Note: the PDK is modified. The flow below ran on ASAP7 with modified .lib files, in which the cells' delays, pin capacitances and power were randomly rescaled. The results are therefore not those of the original ASAP7. The other PDK files (.lef, .gds, wire RC) are unchanged.

--- src/rtl/fetch_pkg.sv ---
// fetch_pkg: shared state encoding and default geometry for the fetch queue.
package fetch_pkg;
  typedef enum logic [1:0] {
    FETCH_IDLE = 2'b00,
    FETCH_RUN  = 2'b01,
    FETCH_FULL = 2'b11
  } fetch_st_e;
  localparam int DEF_SLOTS  = 4;
  localparam int DEF_LINE   = 16;
  localparam int DEF_ADDR_W = 32;
  localparam int PTR_W = $clog2(DEF_SLOTS);
  localparam int CNT_W = PTR_W + 1;
  localparam int OFF_W = $clog2(DEF_LINE);
endpackage

--- src/rtl/fetch_line_buf.sv ---
// fetch_line_buf: circular line storage, one write port, head/head+1 read ports.
module fetch_line_buf #(
  parameter int NUM_SLOTS  = 4,
  parameter int LINE_BYTES = 16
) (
  input  logic                         clk,
  input  logic                         wr_en,
  input  logic [$clog2(NUM_SLOTS)-1:0] wr_ptr,
  input  logic [LINE_BYTES*8-1:0]      wr_data,
  input  logic [$clog2(NUM_SLOTS)-1:0] rd_ptr,
  output logic [LINE_BYTES*8-1:0]      rd0,
  output logic [LINE_BYTES*8-1:0]      rd1
);
  localparam int PW = $clog2(NUM_SLOTS);
  logic [LINE_BYTES*8-1:0] mem [NUM_SLOTS];
  logic [PW-1:0] rd_nxt;
  always_ff @(posedge clk)
    if (wr_en) mem[wr_ptr] <= wr_data;
  // power-of-two depth: pointer overflow is the wrap
  assign rd_nxt = rd_ptr + 1'b1;
  assign rd0 = mem[rd_ptr];
  assign rd1 = mem[rd_nxt];
endmodule

--- src/rtl/fetch_queue_ctrl.sv ---
// fetch_queue_ctrl: N-slot fetch line queue presenting a two-line decode window.
// Define FETCH_BYPASS_EN to forward a hit straight to the window when the queue is empty.
module fetch_queue_ctrl
  import fetch_pkg::*;
#(
  parameter int NUM_SLOTS  = DEF_SLOTS,
  parameter int LINE_BYTES = DEF_LINE,
  parameter int ADDR_W     = DEF_ADDR_W
) (
  input  logic                          clk,
  input  logic                          rst_n,
  input  logic                          f_redirect,
  input  logic [ADDR_W-1:0]             f_redirect_addr,
  input  logic                          ic_hit,
  input  logic [LINE_BYTES*8-1:0]       ic_data,
  input  logic                          de_adv,
  output logic                          f_ic_req,
  output logic [ADDR_W-1:0]             f_ic_addr,
  output logic [2*LINE_BYTES*8-1:0]     f_win,
  output logic [1:0]                    f_win_vld,
  output logic [ADDR_W-1:0]             f_win_base,
  output logic [$clog2(LINE_BYTES)-1:0] f_start_off,
  output logic [$clog2(NUM_SLOTS):0]    f_count,
  output logic [1:0]                    f_curr_st
);
  localparam int PW = $clog2(NUM_SLOTS);
  localparam int OW = $clog2(LINE_BYTES);
  localparam logic [ADDR_W-1:0] STEP = ADDR_W'(LINE_BYTES);
  localparam logic [PW:0] FULL_CNT = (PW+1)'(NUM_SLOTS);
  fetch_st_e st, st_nxt;
  logic [PW-1:0] head, tail;
  logic [PW:0] count, count_nxt;
  logic [ADDR_W-1:0] ic_addr, win_base;
  logic [OW-1:0] start_off;
  logic hit, adv, byp, consume, wr;
  logic [LINE_BYTES*8-1:0] rd0, rd1;
  fetch_line_buf #(.NUM_SLOTS(NUM_SLOTS), .LINE_BYTES(LINE_BYTES)) u_buf (
    .clk    (clk),
    .wr_en  (wr),
    .wr_ptr (tail),
    .wr_data(ic_data),
    .rd_ptr (head),
    .rd0    (rd0),
    .rd1    (rd1)
  );
  assign f_ic_req = st == FETCH_RUN;
  assign hit = f_ic_req & ic_hit;
  assign adv = de_adv & (count != '0);
`ifdef FETCH_BYPASS_EN
  assign byp = hit & (count == '0);
`else
  assign byp = 1'b0;
`endif
  // a bypassed line retired in the same cycle never enters the queue
  assign consume = byp & de_adv;
  assign wr = hit & ~consume;
  assign count_nxt = count + (PW+1)'(wr) - (PW+1)'(adv);
  always_comb
    st_nxt = f_redirect ? FETCH_RUN :
             (st == FETCH_RUN && count_nxt == FULL_CNT) ? FETCH_FULL :
             (st == FETCH_FULL && de_adv) ? FETCH_RUN : st;
  always_ff @(posedge clk or negedge rst_n)
    if (!rst_n) st <= FETCH_IDLE;
    else st <= st_nxt;
  always_ff @(posedge clk or negedge rst_n)
    if (!rst_n) begin
      head <= '0;
      tail <= '0;
      count <= '0;
      ic_addr <= '0;
      win_base <= '0;
      start_off <= '0;
    end else if (f_redirect) begin
      head <= '0;
      tail <= '0;
      count <= '0;
      ic_addr <= {f_redirect_addr[ADDR_W-1:OW], OW'(0)};
      win_base <= {f_redirect_addr[ADDR_W-1:OW], OW'(0)};
      start_off <= f_redirect_addr[OW-1:0];
    end else begin
      if (adv) head <= head + 1'b1;
      if (wr) tail <= tail + 1'b1;
      count <= count_nxt;
      if (hit) ic_addr <= ic_addr + STEP;
      if (adv | consume) begin
        win_base <= win_base + STEP;
        start_off <= '0;
      end
    end
  assign f_win_vld = byp ? 2'b01 : {count >= (PW+1)'(2), count != '0};
  assign f_win = {rd1, byp ? ic_data : rd0};
  assign f_win_base = byp ? ic_addr : win_base;
  assign f_ic_addr = ic_addr;
  assign f_start_off = start_off;
  assign f_count = count;
  assign f_curr_st = st;
endmodule
--- config.mk ---
export PLATFORM = asap7
export DESIGN_NAME = fetch_queue_ctrl
export DESIGN_NICKNAME = d
export VERILOG_FILES = /design/src/rtl/fetch_pkg.sv /design/src/rtl/fetch_line_buf.sv /design/src/rtl/fetch_queue_ctrl.sv
export SDC_FILE = /design/constraint.sdc
export NUM_CORES = 1
export LEC_CHECK = 0
export BC_NLDM_LIB_FILES = /design/modified/asap7sc7p5t_AO_RVT_FF_nldm_211120.lib /design/modified/asap7sc7p5t_INVBUF_RVT_FF_nldm_220122.lib /design/modified/asap7sc7p5t_OA_RVT_FF_nldm_211120.lib /design/modified/asap7sc7p5t_SIMPLE_RVT_FF_nldm_211120.lib /design/modified/asap7sc7p5t_SEQ_RVT_FF_nldm_220123.lib
export CAP_MARGIN = 40
export CORE_UTILIZATION = 30
export CORNER = BC
export DETAILED_ROUTE_END_ITERATION = 16
export DONT_BUFFER_PORTS = 1
export HOLD_SLACK_MARGIN = 12.0
export SYNTH_ARGS = -nofsm -noshare
export SYNTH_HDL_FRONTEND = slang
export SYNTH_SLANG_ARGS = --single-unit
--- constraint.sdc ---
# times in ps, capacitances in fF
create_clock -name clk -period 380 [get_ports clk]
set_clock_uncertainty 10 [all_clocks]
set_input_delay 76 -clock clk [delete_from_list [all_inputs] [get_ports clk]]
set_output_delay 76 -clock clk [all_outputs]
set_load 5 [all_outputs]
--- asap7_excerpts/config.mk ---
# Excerpt of asap7/config.mk
# A value set with ?= is a default, which the design's own settings replace.
export DONT_USE_CELLS          = *x1p*_ASAP7* *xp*_ASAP7*
export DONT_USE_CELLS          += SDF* ICG*
export PLACE_DENSITY ?= 0.60
export MIN_ROUTING_LAYER       ?= M2
export MIN_CLK_ROUTING_LAYER   ?= M4
export MAX_ROUTING_LAYER       ?= M7
--- asap7_excerpts/tech.lef ---
# Excerpt of asap7/lef/asap7_tech_1x_201209.lef
LAYER M1
  TYPE ROUTING ;
  DIRECTION VERTICAL ;
  PITCH 0.036 ;
  WIDTH 0.018 ;
END M1
LAYER M2
  TYPE ROUTING ;
  DIRECTION HORIZONTAL ;
  WIDTH 0.018 ;
  PITCH 0.045 0.036 ;
END M2
LAYER M3
  TYPE ROUTING ;
  DIRECTION VERTICAL ;
  PITCH 0.036 ;
  WIDTH 0.018 ;
END M3
LAYER M4
  TYPE ROUTING ;
  DIRECTION HORIZONTAL ;
  PITCH 0.048 ;
  WIDTH 0.024 ;
END M4
LAYER M5
  TYPE ROUTING ;
  DIRECTION VERTICAL ;
  PITCH 0.048 ;
  WIDTH 0.024 ;
END M5
LAYER M6
  TYPE ROUTING ;
  DIRECTION HORIZONTAL ;
  PITCH 0.064 ;
  WIDTH 0.032 ;
END M6
LAYER M7
  TYPE ROUTING ;
  DIRECTION VERTICAL ;
  PITCH 0.064 ;
  WIDTH 0.032 ;
  TYPE ROUTING ;
  DIRECTION VERTICAL ;
END M7
# Excerpt of asap7/lef/asap7sc7p5t_28_R_1x_220121a.lef
SITE asap7sc7p5t
  CLASS CORE ;
  SIZE 0.054 BY 0.270 ;
END asap7sc7p5t
--- asap7_excerpts/setRC.tcl ---
# Excerpt of asap7/setRC.tcl
# kohm/um and fF/um, for estimates until the routed wires are extracted.
set_layer_rc -layer M2 -resistance 4.62311E-02 -capacitance 1.84542E-01
set_layer_rc -layer M3 -resistance 3.63251E-02 -capacitance 1.53955E-01
set_layer_rc -layer M4 -resistance 2.03083E-02 -capacitance 1.89434E-01
set_layer_rc -layer M5 -resistance 1.93005E-02 -capacitance 1.71593E-01
set_layer_rc -layer M6 -resistance 1.18619E-02 -capacitance 1.76146E-01
set_layer_rc -layer M7 -resistance 1.25311E-02 -capacitance 1.47030E-01
set_wire_rc -signal -resistance 3.23151E-02 -capacitance 1.73323E-01
set_wire_rc -clock -resistance 5.13971E-02 -capacitance 1.44549E-01
--- asap7_excerpts/modified/cells.lib ---
/* Modified .lib (not the original ASAP7 values) */
/* Excerpt of the modified library that the flow read. Cells: for some kinds of gate, the type with
   the most instances after synthesis (run 1). It also covers part of the worst setup path after
   synthesis (run 1). Some of that path's arcs have their delay table, with only the index points
   near the path's slews and loads. Of an arc's conditions, only those that set its delay on the
   path are kept. Further tables are examples, with their first few index points only. Units and
   nominal conditions, the same in each file, are given once. Everything else is left out. */
/* /design/modified/asap7sc7p5t_AO_RVT_FF_nldm_211120.lib (modified) */
library (asap7sc7p5t_AO_RVT_FF_nldm_211120) {
  delay_model : table_lookup;
  capacitive_load_unit (1,ff);
  leakage_power_unit : "1pW";
  time_unit : "1ps";
  voltage_unit : "1V";
  nom_voltage : 0.77;
  lu_table_template (delay_template_7x7_x1) {
    variable_1 : input_net_transition;
    variable_2 : total_output_net_capacitance;
  }
  power_lut_template (power_template_7x7_x1) {
    variable_1 : input_transition_time;
    variable_2 : total_output_net_capacitance;
  }
  cell (AO21x1_ASAP7_75t_R) {
    area : 0.08748;
    leakage_power () {
      value : 109.9;
    }
    pin (Y) {
      direction : output;
      function : "(A1 * A2) + (B)";
      max_capacitance : 46.08;
      timing () {
        related_pin : "A2";
        timing_sense : positive_unate;
        timing_type : combinational;
        cell_rise (delay_template_7x7_x1) {
          index_1 ("5, 10");
          index_2 ("0.72, 1.44");
          values ( \
            "11.1515, 13.1948", \
            "12.3957, 14.4363" \
          );
        }
      }
      internal_power () {
        related_pin : "B";
        when : "(!A1 * !A2)";
        rise_power (power_template_7x7_x1) {
          index_1 ("5, 10");
          index_2 ("0.72, 1.44");
          values ( \
            "0.184353, 0.193026", \
            "0.175501, 0.182638" \
          );
        }
      }
    }
    pin (A1) {
      direction : input;
      capacitance : 0.607608;
    }
    pin (A2) {
      direction : input;
      capacitance : 0.62149;
    }
    pin (B) {
      direction : input;
      capacitance : 0.621774;
    }
  }
}
/* /design/modified/asap7sc7p5t_INVBUF_RVT_FF_nldm_220122.lib (modified) */
library (asap7sc7p5t_INVBUF_RVT_FF_nldm_211120) {
  lu_table_template (delay_template_7x7_x1) {
    variable_1 : input_net_transition;
    variable_2 : total_output_net_capacitance;
  }
  cell (BUFx2_ASAP7_75t_R) {
    area : 0.0729;
    leakage_power () {
      value : 211.358;
    }
    pin (Y) {
      direction : output;
      function : "A";
      max_capacitance : 92.16;
      timing () {
        related_pin : "A";
        timing_sense : positive_unate;
        timing_type : combinational;
        cell_rise (delay_template_7x7_x1) {
          index_1 ("5, 10, 20, 40");
          index_2 ("5.76, 11.52");
          values ( \
            "14.4352, 20.2552", \
            "15.5891, 21.4081", \
            "17.62, 23.4382", \
            "20.468, 26.3417" \
          );
        }
      }
    }
    pin (A) {
      direction : input;
      capacitance : 0.623205;
    }
  }
  cell (INVx1_ASAP7_75t_R) {
    area : 0.04374;
    leakage_power () {
      value : 87.0853;
    }
    pin (Y) {
      direction : output;
      function : "!A";
      max_capacitance : 46.08;
      timing () {
        related_pin : "A";
        timing_sense : negative_unate;
        timing_type : combinational;
        cell_fall (delay_template_7x7_x1) {
          index_1 ("20, 40");
          index_2 ("5.76, 11.52");
          values ( \
            "19.7618, 32.0249", \
            "25.3424, 38.0434" \
          );
        }
      }
    }
    pin (A) {
      direction : input;
      capacitance : 0.731576;
    }
  }
}
/* /design/modified/asap7sc7p5t_OA_RVT_FF_nldm_211120.lib (modified) */
library (asap7sc7p5t_OA_RVT_FF_nldm_211120) {
  lu_table_template (delay_template_7x7_x1) {
    variable_1 : input_net_transition;
    variable_2 : total_output_net_capacitance;
  }
  cell (OA211x2_ASAP7_75t_R) {
    area : 0.11664;
    leakage_power () {
      value : 212.049;
    }
    pin (Y) {
      direction : output;
      function : "(A1 * B * C) + (A2 * B * C)";
      max_capacitance : 92.16;
      timing () {
        related_pin : "A1";
        timing_sense : positive_unate;
        timing_type : combinational;
        cell_rise (delay_template_7x7_x1) {
          index_1 ("5, 10, 20");
          index_2 ("1.44, 2.88, 5.76");
          values ( \
            "24.9731, 28.6941, 34.8398", \
            "26.8045, 30.4021, 36.5773", \
            "30.3306, 34.0155, 40.1675" \
          );
        }
      }
    }
    pin (A1) {
      direction : input;
      capacitance : 0.492461;
    }
    pin (A2) {
      direction : input;
      capacitance : 0.519081;
    }
    pin (B) {
      direction : input;
      capacitance : 0.397685;
    }
    pin (C) {
      direction : input;
      capacitance : 0.407008;
    }
  }
}
/* /design/modified/asap7sc7p5t_SIMPLE_RVT_FF_nldm_211120.lib (modified) */
library (asap7sc7p5t_SIMPLE_RVT_FF_nldm_250407) {
  lu_table_template (delay_template_7x7) {
    variable_1 : input_net_transition;
    variable_2 : total_output_net_capacitance;
  }
  power_lut_template (power_template_7x7) {
    variable_1 : input_transition_time;
    variable_2 : total_output_net_capacitance;
  }
  cell (AND2x2_ASAP7_75t_R) {
    area : 0.08748;
    cell_leakage_power : 203.799;
    leakage_power () {
      value : 203.799;
    }
    pin (Y) {
      direction : output;
      function : "(A * B)";
      max_capacitance : 92.16;
      timing () {
        related_pin : "B";
        timing_sense : positive_unate;
        timing_type : combinational;
        cell_rise (delay_template_7x7) {
          index_1 ("5, 10");
          index_2 ("1.44, 2.88, 5.76");
          values ( \
            "15.5713, 18.2585, 22.8788", \
            "17.1279, 19.8035, 24.4382" \
          );
        }
      }
    }
    pin (A) {
      direction : input;
      capacitance : 0.486353;
    }
    pin (B) {
      direction : input;
      capacitance : 0.496229;
    }
  }
  cell (FAx1_ASAP7_75t_R) {
    area : 0.20412;
    cell_leakage_power : 328.672;
    leakage_power () {
      value : 328.672;
    }
    pin (CON) {
      direction : output;
      function : "(!A * !B) + (!A * !CI) + (!B * !CI)";
      max_capacitance : 46.08;
      timing () {
        related_pin : "CI";
        timing_sense : negative_unate;
        timing_type : combinational;
        when : "(!A * B)";
        cell_rise (delay_template_7x7) {
          index_1 ("10, 20, 40");
          index_2 ("0.72, 1.44");
          values ( \
            "11.7712, 14.8579", \
            "14.2057, 17.2786", \
            "18.1997, 21.9364" \
          );
        }
      }
    }
    pin (SN) {
      direction : output;
      function : "(A * B * !CI) + (A * !B * CI) + (!A * B * CI) + (!A * !B * !CI)";
      max_capacitance : 46.08;
    }
    pin (A) {
      direction : input;
      capacitance : 1.71636;
    }
    pin (B) {
      direction : input;
      capacitance : 1.88326;
    }
    pin (CI) {
      direction : input;
      capacitance : 1.38708;
    }
  }
  cell (NAND2x1_ASAP7_75t_R) {
    area : 0.08748;
    cell_leakage_power : 121.218;
    leakage_power () {
      value : 121.218;
    }
    pin (Y) {
      direction : output;
      function : "(!A) + (!B)";
      max_capacitance : 46.08;
      timing () {
        related_pin : "B";
        timing_sense : negative_unate;
        timing_type : combinational;
        cell_rise (delay_template_7x7) {
          index_1 ("10, 20, 40, 80");
          index_2 ("1.44, 2.88, 5.76");
          values ( \
            "9.22224, 12.9179, 20.1154", \
            "11.9412, 16.0563, 23.2671", \
            "15.8007, 21.203, 29.6544", \
            "21.4544, 28.5363, 39.7236" \
          );
        }
      }
    }
    pin (A) {
      direction : input;
      capacitance : 1.04661;
    }
    pin (B) {
      direction : input;
      capacitance : 1.04813;
    }
  }
  cell (NOR2x1_ASAP7_75t_R) {
    area : 0.08748;
    cell_leakage_power : 72.9379;
    leakage_power () {
      value : 72.9379;
    }
    pin (Y) {
      direction : output;
      function : "(!A * !B)";
      max_capacitance : 46.08;
      timing () {
        related_pin : "A";
        timing_sense : negative_unate;
        timing_type : combinational;
        cell_rise (delay_template_7x7) {
          index_1 ("5, 10");
          index_2 ("0.72, 1.44");
          values ( \
            "6.58985, 8.42458", \
            "7.77353, 9.66682" \
          );
        }
      }
      internal_power () {
        related_pin : "B";
        rise_power (power_template_7x7) {
          index_1 ("5, 10");
          index_2 ("0.72, 1.44");
          values ( \
            "0.973238, 0.995729", \
            "0.948231, 0.966883" \
          );
        }
      }
    }
    pin (A) {
      direction : input;
      capacitance : 0.871552;
    }
    pin (B) {
      direction : input;
      capacitance : 0.883352;
    }
  }
  cell (OR2x2_ASAP7_75t_R) {
    area : 0.08748;
    pin (Y) {
      direction : output;
      function : "(A) + (B)";
      max_capacitance : 92.16;
      timing () {
        related_pin : "A";
        timing_sense : positive_unate;
        timing_type : combinational;
        cell_rise (delay_template_7x7) {
          index_1 ("5, 10, 20, 40");
          index_2 ("2.88, 5.76");
          values ( \
            "20.2996, 25.3651", \
            "22.1962, 27.2711", \
            "25.7847, 30.8462", \
            "31.0416, 36.1718" \
          );
        }
      }
    }
    pin (A) {
      direction : input;
      capacitance : 0.614307;
    }
    pin (B) {
      direction : input;
      capacitance : 0.612085;
    }
  }
  cell (OR4x1_ASAP7_75t_R) {
    area : 0.10206;
    cell_leakage_power : 120.873;
    leakage_power () {
      value : 120.873;
    }
    pin (Y) {
      direction : output;
      function : "(A) + (B) + (C) + (D)";
      max_capacitance : 46.08;
    }
    pin (A) {
      direction : input;
      capacitance : 0.702915;
    }
    pin (B) {
      direction : input;
      capacitance : 0.6566;
    }
    pin (C) {
      direction : input;
      capacitance : 0.655197;
    }
    pin (D) {
      direction : input;
      capacitance : 0.674574;
    }
  }
  cell (TIEHIx1_ASAP7_75t_R) {
    area : 0.04374;
    cell_leakage_power : 2.21401;
    leakage_power () {
      value : 2.21401;
    }
    pin (H) {
      direction : output;
      function : "1";
    }
  }
  cell (XNOR2x2_ASAP7_75t_R) {
    area : 0.16038;
    cell_leakage_power : 430.678;
    leakage_power () {
      value : 430.678;
    }
    pin (Y) {
      direction : output;
      function : "(A * B) + (!A * !B)";
      max_capacitance : 92.16;
      timing () {
        related_pin : "B";
        timing_sense : non_unate;
        timing_type : combinational;
        cell_rise (delay_template_7x7) {
          index_1 ("5, 10, 20");
          index_2 ("1.44, 2.88, 5.76");
          values ( \
            "17.6439, 19.6215, 23.1555", \
            "18.9208, 20.8923, 24.4305", \
            "21.2126, 23.1829, 26.7238" \
          );
        }
      }
    }
    pin (A) {
      direction : input;
      capacitance : 0.995661;
    }
    pin (B) {
      direction : input;
      capacitance : 0.933193;
    }
  }
}
/* /design/modified/asap7sc7p5t_SEQ_RVT_FF_nldm_220123.lib (modified) */
library (asap7sc7p5t_SEQ_RVT_FF_nldm_220123) {
  lu_table_template (delay_template_7x7) {
    variable_1 : input_net_transition;
    variable_2 : total_output_net_capacitance;
  }
  power_lut_template (passive_power_template_7x1) {
    variable_1 : input_transition_time;
  }
  cell (DFFASRHQNx1_ASAP7_75t_R) {
    area : 0.37908;
    pin (QN) {
      direction : output;
      function : "IQN";
      max_capacitance : 46.08;
      timing () {
        related_pin : "CLK";
        timing_sense : non_unate;
        timing_type : rising_edge;
        cell_rise (delay_template_7x7) {
          index_1 ("5, 10");
          index_2 ("1.44, 2.88, 5.76");
          values ( \
            "31.5711, 36.1182, 43.6671", \
            "32.7608, 37.3101, 44.8573" \
          );
        }
      }
    }
    pin (CLK) {
      direction : input;
      capacitance : 0.472963;
    }
    pin (D) {
      direction : input;
      capacitance : 0.586023;
    }
    pin (RESETN) {
      direction : input;
      capacitance : 0.754734;
    }
    pin (SETN) {
      direction : input;
      capacitance : 1.09459;
    }
    ff (IQN,IQNN) {
      clear : "!SETN";
      clocked_on : "CLK";
      next_state : "!D";
      preset : "!RESETN";
    }
  }
  cell (DFFHQNx1_ASAP7_75t_R) {
    area : 0.2916;
    leakage_power () {
      value : 244.131;
    }
    pin (QN) {
      direction : output;
      function : "IQN";
      max_capacitance : 46.08;
    }
    pin (CLK) {
      direction : input;
      capacitance : 0.490689;
      internal_power () {
        when : "(!D * !QN)";
        fall_power (passive_power_template_7x1) {
          index_1 ("5, 10, 20");
          values ( \
            "0.897824, 0.890577, 0.884126" \
          );
        }
      }
    }
    pin (D) {
      direction : input;
      capacitance : 0.584069;
    }
    ff (IQN,IQNN) {
      clocked_on : "CLK";
      next_state : "!D";
    }
  }
}
Results with the modified .lib:
# ---- Word level (Yosys, flattened, before mapping)
# Memories as Yosys holds them, arrays and structs flattened.
# Index checks and enable logic that the tools add are counted.
dict set report classes {
  n_mux 16
  addsub 6
  n_lt_le_gt_ge 1
  reduce_logical 6
  eq_ne 3
  bitwise_logic 2
}
# op count
set op_table {}
lappend op_table {{32-bit 2-to-1 mux} 4}
lappend op_table {{32-bit by 5-bit adder with 32-bit output, second input constant} 2}
lappend op_table {{2-bit 2-to-1 mux} 7}
lappend op_table {{4-bit 2-to-1 mux} 2}
lappend op_table {{3-bit nonzero test} 2}
lappend op_table {{2-bit by 1-bit adder with 2-bit output, second input constant} 2}
lappend op_table {{2-bit nonzero test} 2}
lappend op_table {{3-bit by 1-bit adder with 3-bit output} 1}
lappend op_table {{3-bit equality test, second input constant} 1}
lappend op_table {{3-bit by 2-bit greater-or-equal comparator with 1-bit output, second input constant} 1}
lappend op_table {{3-bit 2-to-1 mux} 1}
lappend op_table {{3-bit by 1-bit subtractor with 3-bit output} 1}
lappend op_table {{1-bit AND} 2}
lappend op_table {{2-bit by 1-bit equality test with 1-bit output, second input constant} 1}
lappend op_table {{2-bit equality test, second input constant} 1}
lappend op_table {{1-bit logical AND} 2}
lappend op_table {{1-bit 2-to-1 mux} 2}
dict set report word_totals {
  output_inout_bits 332
  mem_count 1
  in_bits 165
  register_bits 77
  ramBits 512
}
# memory words width read_ports rd_clocked_by_memory_dff write_ports line_no
set mem_list {}
lappend mem_list {u_buf.mem 4 128 2 0 1 fetch_line_buf.sv:15} ;# logic [LINE_BYTES*8-1:0] mem [NUM_SLOTS];

# ---- Logic depth before layout (Yosys ltp)
# Gate-level depths: netlist (run 1).
dict set report logic_depth {
  depth_word 8
  mapped_depth 13
  ltp_nobuf 11
}

# ---- Modules after synthesis
# From an unflattened synthesis (run 1), not the netlist that was laid out.
dict set report unflattened {
  cells_unflattened 3710
  hier_area_um2 450.770
}
# module seq_area_each_um2 cells_each area_per_inst_um2 instances
set by_module_without_submodules {}
lappend by_module_without_submodules {fetch_line_buf 149.299 3277 390.759 1}
lappend by_module_without_submodules {fetch_queue_ctrl 26.157 433 60.011 1}

# ---- Worst setup path after synthesis (run 1)
# No wires, ideal clock.
dict set report synth_path {
  path_kind {register to register}
  startpoint {register count[1] (netlist: f_count[1])}
  endpoint {register st[1] (netlist: f_curr_st[1])}
  stages_incl_launch_ff 14
  setup_slack_ps 71.0
  period_less_slack_ps 309.0
  arrival_ps 287.6
  required_ps 358.6
  setup_time_ps 11.4
  cell_sequence {DFFASRHQNx1 > AND3x1 > INVx1 > NAND2x1 > BUFx2 > BUFx2 > OR2x2 > AOI21x1 > FAx1 > XNOR2x2 > XNOR2x2 > AND2x2 > AND3x1 > AO21x1}
}
dict set report synth_via {
  elab_chain_cells 7
  word_cells_on_any_way 9
  cone_classes {add/sub (2); eq/ne (1); mux (2); bitwise (1); reduce/logical (3)}
}
# element line_no
set synth_rtl {}
lappend synth_rtl {{start, declared} fetch_queue_ctrl.sv:32} ;# logic [PW:0] count, count_nxt;
lappend synth_rtl {{start signal, assigned} fetch_queue_ctrl.sv:83} ;# count <= count_nxt;
lappend synth_rtl {{3-bit nonzero test (*)} n/a}
lappend synth_rtl {{via f_win_vld[0]} fetch_queue_ctrl.sv:20} ;# output logic [1:0] f_win_vld,
lappend synth_rtl {{1-bit AND (*)} fetch_queue_ctrl.sv:48} ;# assign adv = de_adv & (count != '0);
lappend synth_rtl {{3-bit by 1-bit subtractor with 3-bit output (*)} fetch_queue_ctrl.sv:57} ;# assign count_nxt = count + (PW+1)'(wr) - (PW+1)'(adv);
lappend synth_rtl {{3-bit equality test (*)} fetch_queue_ctrl.sv:60} ;# (st == FETCH_RUN && count_nxt == FULL_CNT) ? FETCH_FULL :
lappend synth_rtl {{1-bit logical AND (*)} fetch_queue_ctrl.sv:60}
lappend synth_rtl {{2-bit 2-to-1 mux} fetch_queue_ctrl.sv:60}
lappend synth_rtl {{2-bit 2-to-1 mux} fetch_queue_ctrl.sv:59} ;# st_nxt = f_redirect ? FETCH_RUN :
lappend synth_rtl {{end signal, assigned} fetch_queue_ctrl.sv:64} ;# else st <= st_nxt;
lappend synth_rtl {{end, declared} fetch_queue_ctrl.sv:30} ;# fetch_st_e st, st_nxt;
# Mark *: on every way through the listed nets, which the timed path passes. The rest lies on a longest branch.
# A chain may end at the register's enable or synchronous reset.

# ---- Final worst setup path (run 1)
dict set report layout_path {
  startpoint {register head[1]}
  endpoint {output port f_win[7]}
}
dict set report layout_via {
  elab_chain_cells 1
}
# element line_no
set layout_rtl {}
lappend layout_rtl {{start, declared} fetch_queue_ctrl.sv:31} ;# logic [PW-1:0] head, tail;
lappend layout_rtl {{start signal, assigned} fetch_queue_ctrl.sv:81} ;# if (adv) head <= head + 1'b1;
lappend layout_rtl {{memory read 4 x 128 bit} n/a}
lappend layout_rtl {{end, declared} fetch_queue_ctrl.sv:19} ;# output logic [2*LINE_BYTES*8-1:0] f_win,
# Every way passes these cells.

# ---- Use of the excerpt's cells after synthesis (run 1)
# cell count area_um2
set synth_cell_usage {}
lappend synth_cell_usage {AO21x1 1064 93.079}
lappend synth_cell_usage {NOR2x1 777 67.972}
lappend synth_cell_usage {DFFHQNx1 512 149.299}
lappend synth_cell_usage {INVx1 457 19.989}
lappend synth_cell_usage {BUFx2 306 22.307}
lappend synth_cell_usage {NAND2x1 274 23.970}
lappend synth_cell_usage {OA211x2 258 30.093}
lappend synth_cell_usage {DFFASRHQNx1 69 26.157}
lappend synth_cell_usage {XNOR2x2 38 6.094}
lappend synth_cell_usage {AND2x2 26 2.274}
lappend synth_cell_usage {OR4x1 24 2.449}
lappend synth_cell_usage {OR2x2 11 0.962}
lappend synth_cell_usage {FAx1 1 0.204}
lappend synth_cell_usage {TIEHIx1 1 0.044}
lappend synth_cell_usage {{other types (18)} 106 11.300}
lappend synth_cell_usage {{all cells} 3924 456.194}

# ---- Worst setup path after synthesis (run 1), arc by arc
# No wires, ideal clock.
dict set report synth_launch {
  path_kind {register to register}
  launch_clk_at_ps 0.0
}
# cell arc edge_in_out in_slew_ps output_load_fF cell_delay_ps
set synth_arcs {}
lappend synth_arcs {DFFASRHQNx1 {CLK -> QN} {rise -> rise} 0.0 5.04 40.6}
lappend synth_arcs {AND3x1 {C -> Y} {rise -> rise} 31.0 3.92 32.1}
lappend synth_arcs {INVx1 {A -> Y} {rise -> fall} 29.5 6.05 23.0}
lappend synth_arcs {NAND2x1 {B -> Y} {fall -> rise} 32.0 2.96 19.4}
lappend synth_arcs {BUFx2 {A -> Y} {rise -> rise} 23.6 6.45 18.8}
lappend synth_arcs {BUFx2 {A -> Y} {rise -> rise} 16.7 7.96 19.2}
lappend synth_arcs {OR2x2 {A -> Y} {rise -> rise} 19.9 3.08 26.1}
lappend synth_arcs {AOI21x1 {A1 -> Y} {rise -> fall} 15.5 1.39 9.4}
lappend synth_arcs {FAx1 {CI -> CON} {fall -> rise} 11.7 0.93 13.1}
lappend synth_arcs {XNOR2x2 {B -> Y} {rise -> fall} 23.3 0.84 23.5}
lappend synth_arcs {XNOR2x2 {B -> Y} {fall -> rise} 6.5 0.50 16.7}
lappend synth_arcs {AND2x2 {B -> Y} {rise -> rise} 5.6 1.14 15.2}
lappend synth_arcs {AND3x1 {C -> Y} {rise -> rise} 8.5 0.62 18.5}
lappend synth_arcs {AO21x1 {A2 -> Y} {rise -> rise} 9.7 0.59 11.9}
dict set report synth_path_end {
  arrival_ps 287.6
  required_ps 358.6
  setup_slack_ps 71.0
}

Results with the modified .lib:
==> results of run 1 <==
-- what timing repair did --
| action | in CTS | in global routing |
|---|---|---|
| endpoints found under the hold margin | 615 | 4 |
| hold buffers | 416 | 1 |
| setup endpoints to repair | 0 | 56 |
| gates resized for setup | 0 | 15 |
| setup buffers | 0 | 2 |
-- logic make-up after synthesis --
logic type | Yosys count | synth area share
AO/OA/AOI/OAI | 1365 | 0.281
XOR/XNOR | 39 | 0.0137
adder cells (fa/ha/maj) | 1 | 0.000447
buffers and inverters | 764 | 0.0929
flip-flops | 581 | 0.385
other | 2 | 0.000192
AND/OR/NAND/NOR | 1172 | 0.227
-- area by class of cell --
| class | count | area (um2) |
|---|---|---|
| fillers | 7103 | 1010 |
| multi-input cells | 2577 | 239 |
| flip-flops and latches | 581 | 175 |
| repair buffers | 527 | 42.6 |
| inverters | 457 | 20.0 |
| clock buffers | 43 | 11.3 |
| well taps | 361 | 10.5 |
| tie cells | 77 | 3.37 |
| clock inverters | 13 | 1.88 |
-- where the power goes --
part	switching [W]	internal, W
registers	0.00106	0.00521
logic	0.00384	0.00473
clock network	0.000846	0.00152
-- final timing paths --
| check | start | end | cells past startpoint |
|---|---|---|---|
| max | head[1] | f_win[7] | 3 |
| min | ic_data[16] | u_buf.mem[0][16] | 2 |
| max reg2reg | f_curr_st[0] | u_buf.mem[2][92] | 8 |
| min reg2reg | f_curr_st[0] | f_curr_st[0] | 1 |
| max in group asynchronous | rst_n | win_base[9] | 3 |
| min in group asynchronous | rst_n | win_base[17] | 2 |
-- metrics by stage --
step | hold WS [ps] | utilization
2_1_floorplan | 24.1 | -
3_3_place_gp | 27.5 | 0.303
3_5_place_dp | 28.4 | 0.303
4_1_cts | 12.0 | 0.332
5_1_grt | 12.8 | 0.333
6_report | 16.0 | 0.333
-- Yosys cell counts --
master and number:
AO21x1 1064, NOR2x1 777, DFFHQNx1 512, INVx1 457, BUFx2 306, NAND2x1 274
OA211x2 258, DFFASRHQNx1 69, XNOR2x2 38, AND2x2 26, OAI21x1 24, OR4x1 24
OR3x1 22, AND3x1 19, OR5x1 14, OR2x2 11, AO22x1 6, OA21x2 6
AOI21x1 3, NOR3x1 2, AND4x1 1, AND5x1 1, AO21x2 1, AO221x1 1
AOI211x1 1, AOI22x1 1, BUFx3 1, FAx1 1, OR4x2 1, TIEHIx1 1
TIELOx1 1, XNOR2x1 1
-- flip-flops by register name, indices dropped and copies added, names as in the netlist --
name,count
f_count,3
f_curr_st,2
f_ic_addr,28
f_start_off,4
head,2
tail,2
u_buf.mem,512
win_base,28
-- layer usage --
layer  wire length, um  GRT usage
M2                4320      0.173
M3                5040      0.148
M4                1240     0.0301
M5                 336     0.0130
M6                   0          0
M7                   0          0
==> impl_metrics.tcl, run 1 <==
set metrics [dict create \
    cts_tree "done" \
    finalPower_w 0.0172 \
    p_leak_nw 522 \
    cts_root_buf "BUFx8" \
    ys_seq_area_frac 0.385 \
    synth_area_um2 456 \
    drt_wl_total_um 10900 \
    drt_iter0_drc 715 \
    start_util 0.301 \
    grt_pass1_wl_um 16200 \
    cp.required_ps 294 \
    synth_seq_cells 581 \
    placed_cell_area_um2 459 \
    syn2layout_area_growth_pct 10.5 \
    htree_levels 1 \
    fin_crit_ps 376 \
    diodes 0 \
    crit_buf_inv 2 \
    grt_use_total 0.0747 \
    ys.warnings.count 1 \
    path_cells "BUFx3, BUFx6f, AO21x1" \
    rows 144 \
    cp-start-kind "flip-flop" \
    synthCells 3924 \
    timing.slew.headroom 0.0324 \
    gr-total-overflow 0 \
    synth_area_leaders "DFFHQNx1 (33%), AO21x1 (20%), NOR2x1 (15%), OA211x2 (6.6%), DFFASRHQNx1 (5.7%)" \
    holdCritPathClass "in -> reg" \
    clock_path_buffers 3 \
    vias 33100 \
    dp_slack_ps 84.9 \
    cp_slowest_stage_delay_ps 59 \
    crit_fanout 84 \
    core_area_mm2 0.00151 \
    clk_pin_slew_worst_paths_ps 20 \
    setup.worst_path.class "reg -> out" \
    ios 497 \
    layout_common_cells "AO21x1 (1057), NOR2x1 (777), DFFHQNx1 (512)" \
    insertion_delay_ps 61 \
    fp.dieH_um 41.0 \
    ant_nets 0 \
    synth.distinct_cells 32 \
    post_drt_wl_per_cell_um 2.36 \
    design_area_um2 504 \
    maxCapViolCount 0 \
    placedCellCount 4158 \
    ff2ff_setup_slack_ps 90 \
    io_buffers 0 \
    via_per_inst 7.15 \
    drive_gt1_frac 0.219 \
    numCtsBuffers 30 \
    finalSetupTns_ps 0 \
    yosysTopAreaCell "DFFHQNx1" \
    fp.dieW_um 41.0 \
    setup_violations 0 \
    grt_pass1_vias 29200 \
    fmax_mhz 2660 \
    hold_viol_final 0 \
    crit_family "compound AO/OA/AOI/OAI gates" \
    final_common_cell "AO21x1" \
    rsz0062_at_grt "no" \
    drtPass1Iterations 4 \
    power_density_mw_per_mm2 34200 \
    design.die.area_mm2 0.00168 \
    drcViolationCount 0 \
    cts_sinks 581 \
    routabilityCongestion 0.572 \
    cpMaxStageDelayCell "AO21x1" \
    num-nets-final 4417 \
    status "finished, final reports clean" \
    fin_crit_sh 0.990 \
    irDropWorstVdd_mv 8.71 \
    setup_ws_ps 3.94 \
    synth_top_cell_area_share 0.327 \
    final_cells 4636 \
    maxSlewViolCount 0 \
    place_hpwl_um 7710 \
    tightest_slew_ps 310 \
    avgSynthCellArea_um2 0.116 \
    grt_max_degree 104 \
    arrival_ps 290 \
    cp-end-kind "output port" \
]
Note: power is estimated with default switching activity, not from simulation.
==> run 2: changes to the inputs <==
--- a/config.mk
+++ b/config.mk
@@ -7,11 +7,15 @@
 export LEC_CHECK = 0
 export BC_NLDM_LIB_FILES = /design/modified/asap7sc7p5t_AO_RVT_FF_nldm_211120.lib /design/modified/asap7sc7p5t_INVBUF_RVT_FF_nldm_220122.lib /design/modified/asap7sc7p5t_OA_RVT_FF_nldm_211120.lib /design/modified/asap7sc7p5t_SIMPLE_RVT_FF_nldm_211120.lib /design/modified/asap7sc7p5t_SEQ_RVT_FF_nldm_220123.lib
 export CAP_MARGIN = 40
+export CELL_PAD_IN_SITES_DETAIL_PLACEMENT = 0
+export CELL_PAD_IN_SITES_GLOBAL_PLACEMENT = 2
 export CORE_UTILIZATION = 30
 export CORNER = BC
 export DETAILED_ROUTE_END_ITERATION = 16
 export DONT_BUFFER_PORTS = 1
+export GPL_TIMING_DRIVEN = 0
 export HOLD_SLACK_MARGIN = 12.0
+export PLACE_DENSITY_LB_ADDON = 0.1
 export SYNTH_ARGS = -nofsm -noshare
 export SYNTH_HDL_FRONTEND = slang
 export SYNTH_SLANG_ARGS = --single-unit
Results with the modified .lib:
==> impl_metrics.tcl, run 2 (synthesized netlist as in run 1, its figures left out) <==
set metrics [dict create \
    status "finished, final reports clean" \
    final_cells 4581 \
    irDropWorstVdd_mv 7.03 \
    cpMaxStageDelayCell "DFFASRHQNx1" \
    grt_max_degree 70 \
    ff2ff_setup_slack_ps 26 \
    core_area_mm2 0.00151 \
    grt_pass1_wl_um 22500 \
    maxSlewViolCount 0 \
    vias 35300 \
    fill_cells 7858 \
    fin_crit_sh 0.931 \
    multi_input_area_um2 238 \
    holdCritPathClass "in -> async" \
    p_leak_nw 512 \
    drt_wl_total_um 16800 \
    htree_levels 2 \
    clk_pin_slew_worst_paths_ps 11 \
    insertion_delay_ps 56 \
    fp.dieH_um 41.0 \
    cts_tree "done" \
    io_buffers 0 \
    cp_slowest_stage_delay_ps 47 \
    design.die.area_mm2 0.00168 \
    ios 497 \
    layout_common_cells "AO21x1 (1064), NOR2x1 (777), DFFHQNx1 (512)" \
    num-nets-final 4362 \
    hold_ws_ps 19.3 \
    routabilityCongestion 0.559 \
    post_drt_wl_per_cell_um 3.66 \
    diodes 0 \
    cp-end-kind "flip-flop" \
    fp.dieW_um 41.0 \
    drive_gt1_frac 0.206 \
    hold_viol_final 0 \
    rsz0062_at_grt "no" \
    dp_slack_ps 17.3 \
    power_density_mw_per_mm2 35400 \
    finalSetupTns_ps 0 \
    ant_nets 0 \
    cp.required_ps 414 \
    crit_family "simple AND/OR/NAND/NOR gates" \
    setup.worst_path.class "reg -> reg" \
    grt_pass1_vias 30800 \
    fmax_mhz 2830 \
    clock_path_buffers 3 \
    gr-total-overflow 0 \
    drt_iter0_drc 783 \
    cts_root_buf "BUFx8" \
    arrival_ps 387 \
    drcViolationCount 0 \
    drtPass1Iterations 5 \
    place_hpwl_um 11700 \
    rows 144 \
    syn2layout_area_growth_pct 8.89 \
    fin_crit_ps 354 \
    placedCellCount 4360 \
    numCtsBuffers 35 \
    timing.slew.headroom 0.694 \
    largest_reg_flops 512 \
    cts_sinks 581 \
    setup_ws_ps 26.4 \
    crit_fanout 10 \
    cp-start-kind "flip-flop" \
    maxCapViolCount 0 \
    start_util 0.301 \
    via_per_inst 7.70 \
    tightest_slew_ps 97.8 \
    grt_use_total 0.116 \
    top_register "u_buf.mem" \
    crit_buf_inv 3 \
    ff_latch_area_um2 175 \
    final_common_cell "AO21x1" \
    path_cells "AND3x2, INVx1, NAND2x1, BUFx2, BUFx2, OR2x2, AOI21x1, FAx1, XNOR2x2, XNOR2x2, AND2x2, AND3x1, AO21x1" \
    setup_violations 0 \
]
==> run 2: changes by cell type in the layout (fill, tap and decap cells not counted), sizes merged <==
cell and delta:
BUF -50, CKINVDC -3, INV -2
==> run 2: worst reg2reg max path, stage delays in order (launching register included) <==
cell,delay (ps)
DFFASRHQNx1,47
AND3x2,38
INVx1,30
NAND2x1,24
BUFx2,22
BUFx2,22
OR2x2,37
AOI21x1,10
FAx1,14
XNOR2x2,24
XNOR2x2,17
AND2x2,16
AND3x1,19
AO21x1,13
==> run 2: cell type report <==
type,count,area share
well taps,361,0.0212
tie cells,77,0.00678
multi-input cells,2577,0.480
clock buffers,53,0.0286
plain buffers,307,0.0451
clock inverters,8,0.00120
inverters,457,0.0402
flip-flops and latches,581,0.353
repair buffers,160,0.0240
==> run 2: stage by stage <==
stage / cell area, um2 / util / total power, W
6_report: 497 / 0.328 / 0.0176
5_1_grt: 497 / 0.328 / 0.0181
4_1_cts: 496 / 0.328 / 0.0177
3_5_place_dp: 470 / 0.310 / 0.0149
3_3_place_gp: 470 / 0.310 / 0.0149
2_1_floorplan: 459 / - / 0.0138
==> run 2: metal layers <==
metal	wire length, um	global-route usage	vias to the layer above	share of wire
M6	0	0	0	0
M7	0	0	-	0
M3	7740	0.229	1612	0.46
M4	1490	0.0458	345	0.089
M1	-	-	13300	-
M5	498	0.0204	4	0.030
M2	7040	0.269	20000	0.42
==> run 2: path summary, 6_finish.rpt <==
kind                                     startpoint            end  cells after the start
worst max-delay path                     f_count[1]   f_curr_st[1]                     13
worst min-delay path                          rst_n    win_base[7]                      1
worst max register to register           f_count[1]   f_curr_st[1]                     13
worst min register to register         f_curr_st[0]   f_curr_st[0]                      1
max in group asynchronous                     rst_n  f_ic_addr[27]                      2
min in group clk                f_redirect_addr[20]   win_base[20]                      2
==> run 2: report_power, final <==
part / switching [W] / total [W] / internal (W)
clock network: 0.000891 / 0.00276 / 0.00187
logic: 0.00410 / 0.00854 / 0.00443
registers: 0.00106 / 0.00628 / 0.00522
total: 0.00605 / 0.0176 / 0.0115
==> run 2: what timing repair did <==
item	4_1_cts	5_1_grt
endpoints found under the hold margin	612	0
endpoints found under the setup margin	0	1
setup buffers	0	0
hold buffers	159	0
resized for setup	0	1
==> run 3: changes to the inputs <==
==> constraint.sdc (replaced) <==
# times in ps, capacitances in fF
create_clock -name clk -period 329 [get_ports clk]
set_clock_uncertainty 10 [all_clocks]
set_input_delay 65.8 -clock clk [delete_from_list [all_inputs] [get_ports clk]]
set_output_delay 65.8 -clock clk [all_outputs]
set_load 5 [all_outputs]
Results with the modified .lib:
==> impl_metrics.tcl, run 3 (synthesized netlist as in run 1, its figures left out) <==
set metrics [dict create \
    status "finished, final reports clean" \
    place_hpwl_um 11700 \
    largest_reg_flops 512 \
    clk_pin_slew_worst_paths_ps 11 \
    swShare 0.339 \
    gr-total-overflow 0 \
    hold_viol_final 0 \
    fmax_mhz 3170 \
    final_common_cell "AO21x1" \
    tightest_slew_ps 91.4 \
    grt_max_degree 70 \
    insertion_delay_ps 56 \
    maxSlewViolCount 0 \
    irDropWorstVdd_mv 8.95 \
    cts_sinks 581 \
    vias 36900 \
    grt_use_total 0.117 \
    p_int_w 0.0139 \
    timing.slew.headroom 0.714 \
    power_frac_clock 0.152 \
    cp.required_ps 253 \
    setup_violations 0 \
    cp-end-kind "output port" \
    ff_latch_area_um2 175 \
    cp_slowest_stage_delay_ps 33 \
    post_drt_wl_per_cell_um 3.46 \
    power_density_mw_per_mm2 40300 \
    io_buffers 0 \
    numCtsBuffers 35 \
    fin_crit_ps 315 \
    syn2layout_area_growth_pct 14.0 \
    cp-start-kind "flip-flop" \
    cpMostUsedCell "BUFx2" \
    rsz0062_at_grt "no" \
    drt_iter0_drc 786 \
    clock_path_buffers 3 \
    hold_ws_ps 18.5 \
    layout_common_cells "AO21x1 (1062), NOR2x1 (777), BUFx2 (772)" \
    drive_gt1_frac 0.263 \
    pwr-share-seq 0.346 \
    grt_pass1_wl_um 22900 \
    crit_buf_inv 3 \
    rows 144 \
    crit_fanout 10 \
    fill_cells 8073 \
    arrival_ps 239 \
    maxCapViolCount 0 \
    start_util 0.301 \
    path_cells "BUFx2, BUFx2, BUFx2, NAND2x1, OA211x2, AO21x1" \
    power_frac_comb 0.502 \
    htree_levels 2 \
    ios 497 \
    p_leak_nw 547 \
    routabilityCongestion 0.559 \
    setup.worst_path.class "reg -> out" \
    design.die.area_mm2 0.00168 \
    diodes 0 \
    power.net_switching_w 0.00710 \
    grt_pass1_vias 32600 \
    drcViolationCount 0 \
    cpMaxStageDelayCell "OA211x2" \
    drtPass1Iterations 5 \
    num-nets-final 4678 \
    cts_tree "done" \
    core_area_mm2 0.00151 \
    drt_wl_total_um 16900 \
    via_per_inst 7.53 \
    fin_crit_sh 0.958 \
    ant_nets 0 \
    holdCritPathClass "in -> reg" \
    top_register "u_buf.mem" \
    cts_root_buf "BUFx8" \
    fp.dieH_um 41.0 \
    finalPower_w 0.0210 \
    fp.dieW_um 41.0 \
    multi_input_area_um2 238 \
    crit_family "buffers and inverters" \
]
-- run 3: cell count changes in the layout (fill, tap and decap cells not counted), sizes merged --
| cell | before | now |
|---|---|---|
| BUF | 520 | 836 |
-- run 3: cell type report --
| cell class | instances | area share |
|---|---|---|
| Inverter | 457 | 0.0385 |
| Sequential cell | 581 | 0.337 |
| Clock inverter | 8 | 0.00115 |
| Tie cell | 77 | 0.00648 |
| Multi-Input combinational cell | 2577 | 0.458 |
| Tap cell | 361 | 0.0202 |
| Clock buffer | 53 | 0.0273 |
| Buffer | 307 | 0.0432 |
| Timing Repair Buffer | 476 | 0.0673 |
-- run 3: path summary, 6_finish.rpt --
kind                              start                to  slack [ps]  cells after the start
setup / recovery                head[0]         f_win[58]          14                      6
hold / removal              ic_data[20]  u_buf.mem[3][20]          19                      2
setup reg to reg             f_count[2]      f_curr_st[1]          15                     13
hold reg to reg            f_curr_st[0]      f_curr_st[0]          27                      1
max in group asynchronous         rst_n     f_ic_addr[27]         229                      3
min in group asynchronous         rst_n       win_base[7]          19                      2
-- run 3: per-stage QoR --
| step | util | TNS [ps] | setup WS [ps] | cells | cell area (um2) |
|---|---|---|---|---|---|
| 2_1_floorplan | - | 0 | 20.0 | 3999 | 459 |
| 3_3_place_gp | 0.310 | -36.8 | -34.3 | 4360 | 470 |
| 3_5_place_dp | 0.310 | -36.2 | -33.7 | 4360 | 470 |
| 4_1_cts | 0.343 | 0 | 0.656 | 4892 | 519 |
| 5_1_grt | 0.344 | 0 | 0.157 | 4897 | 520 |
| 6_report | 0.344 | 0 | 13.8 | 4897 | 520 |
-- run 3: what timing repair did --
item                                    CTS  global route
pin swaps                                 0             1
endpoints found under the hold margin   640            11
setup buffers                             1             3
endpoints found under the setup margin   34            20
hold buffers                            470             1
resized for setup                         7             6
-- run 3: per-layer routing --
layer | global-route usage | vias to the layer above | share of wire | wire (um)
M1 | - | 13900 | - | -
M2 | 0.272 | 20900 | 0.42 | 7110
M3 | 0.236 | 1739 | 0.47 | 7920
M4 | 0.0433 | 337 | 0.086 | 1450
M5 | 0.0179 | 0 | 0.026 | 446
M6 | 0 | 0 | 0 | 0
M7 | 0 | - | 0 | 0
-- run 3: power groups by stage --
stage	clock network (W)	registers [W]	logic, W
floorplan	0	0.00722	0.00870
global placement	0	0.00735	0.00982
CTS	0.00323	0.00726	0.0106
global route	0.00330	0.00734	0.0110
detailed placement	0	0.00734	0.00984
finish	0.00319	0.00725	0.0105
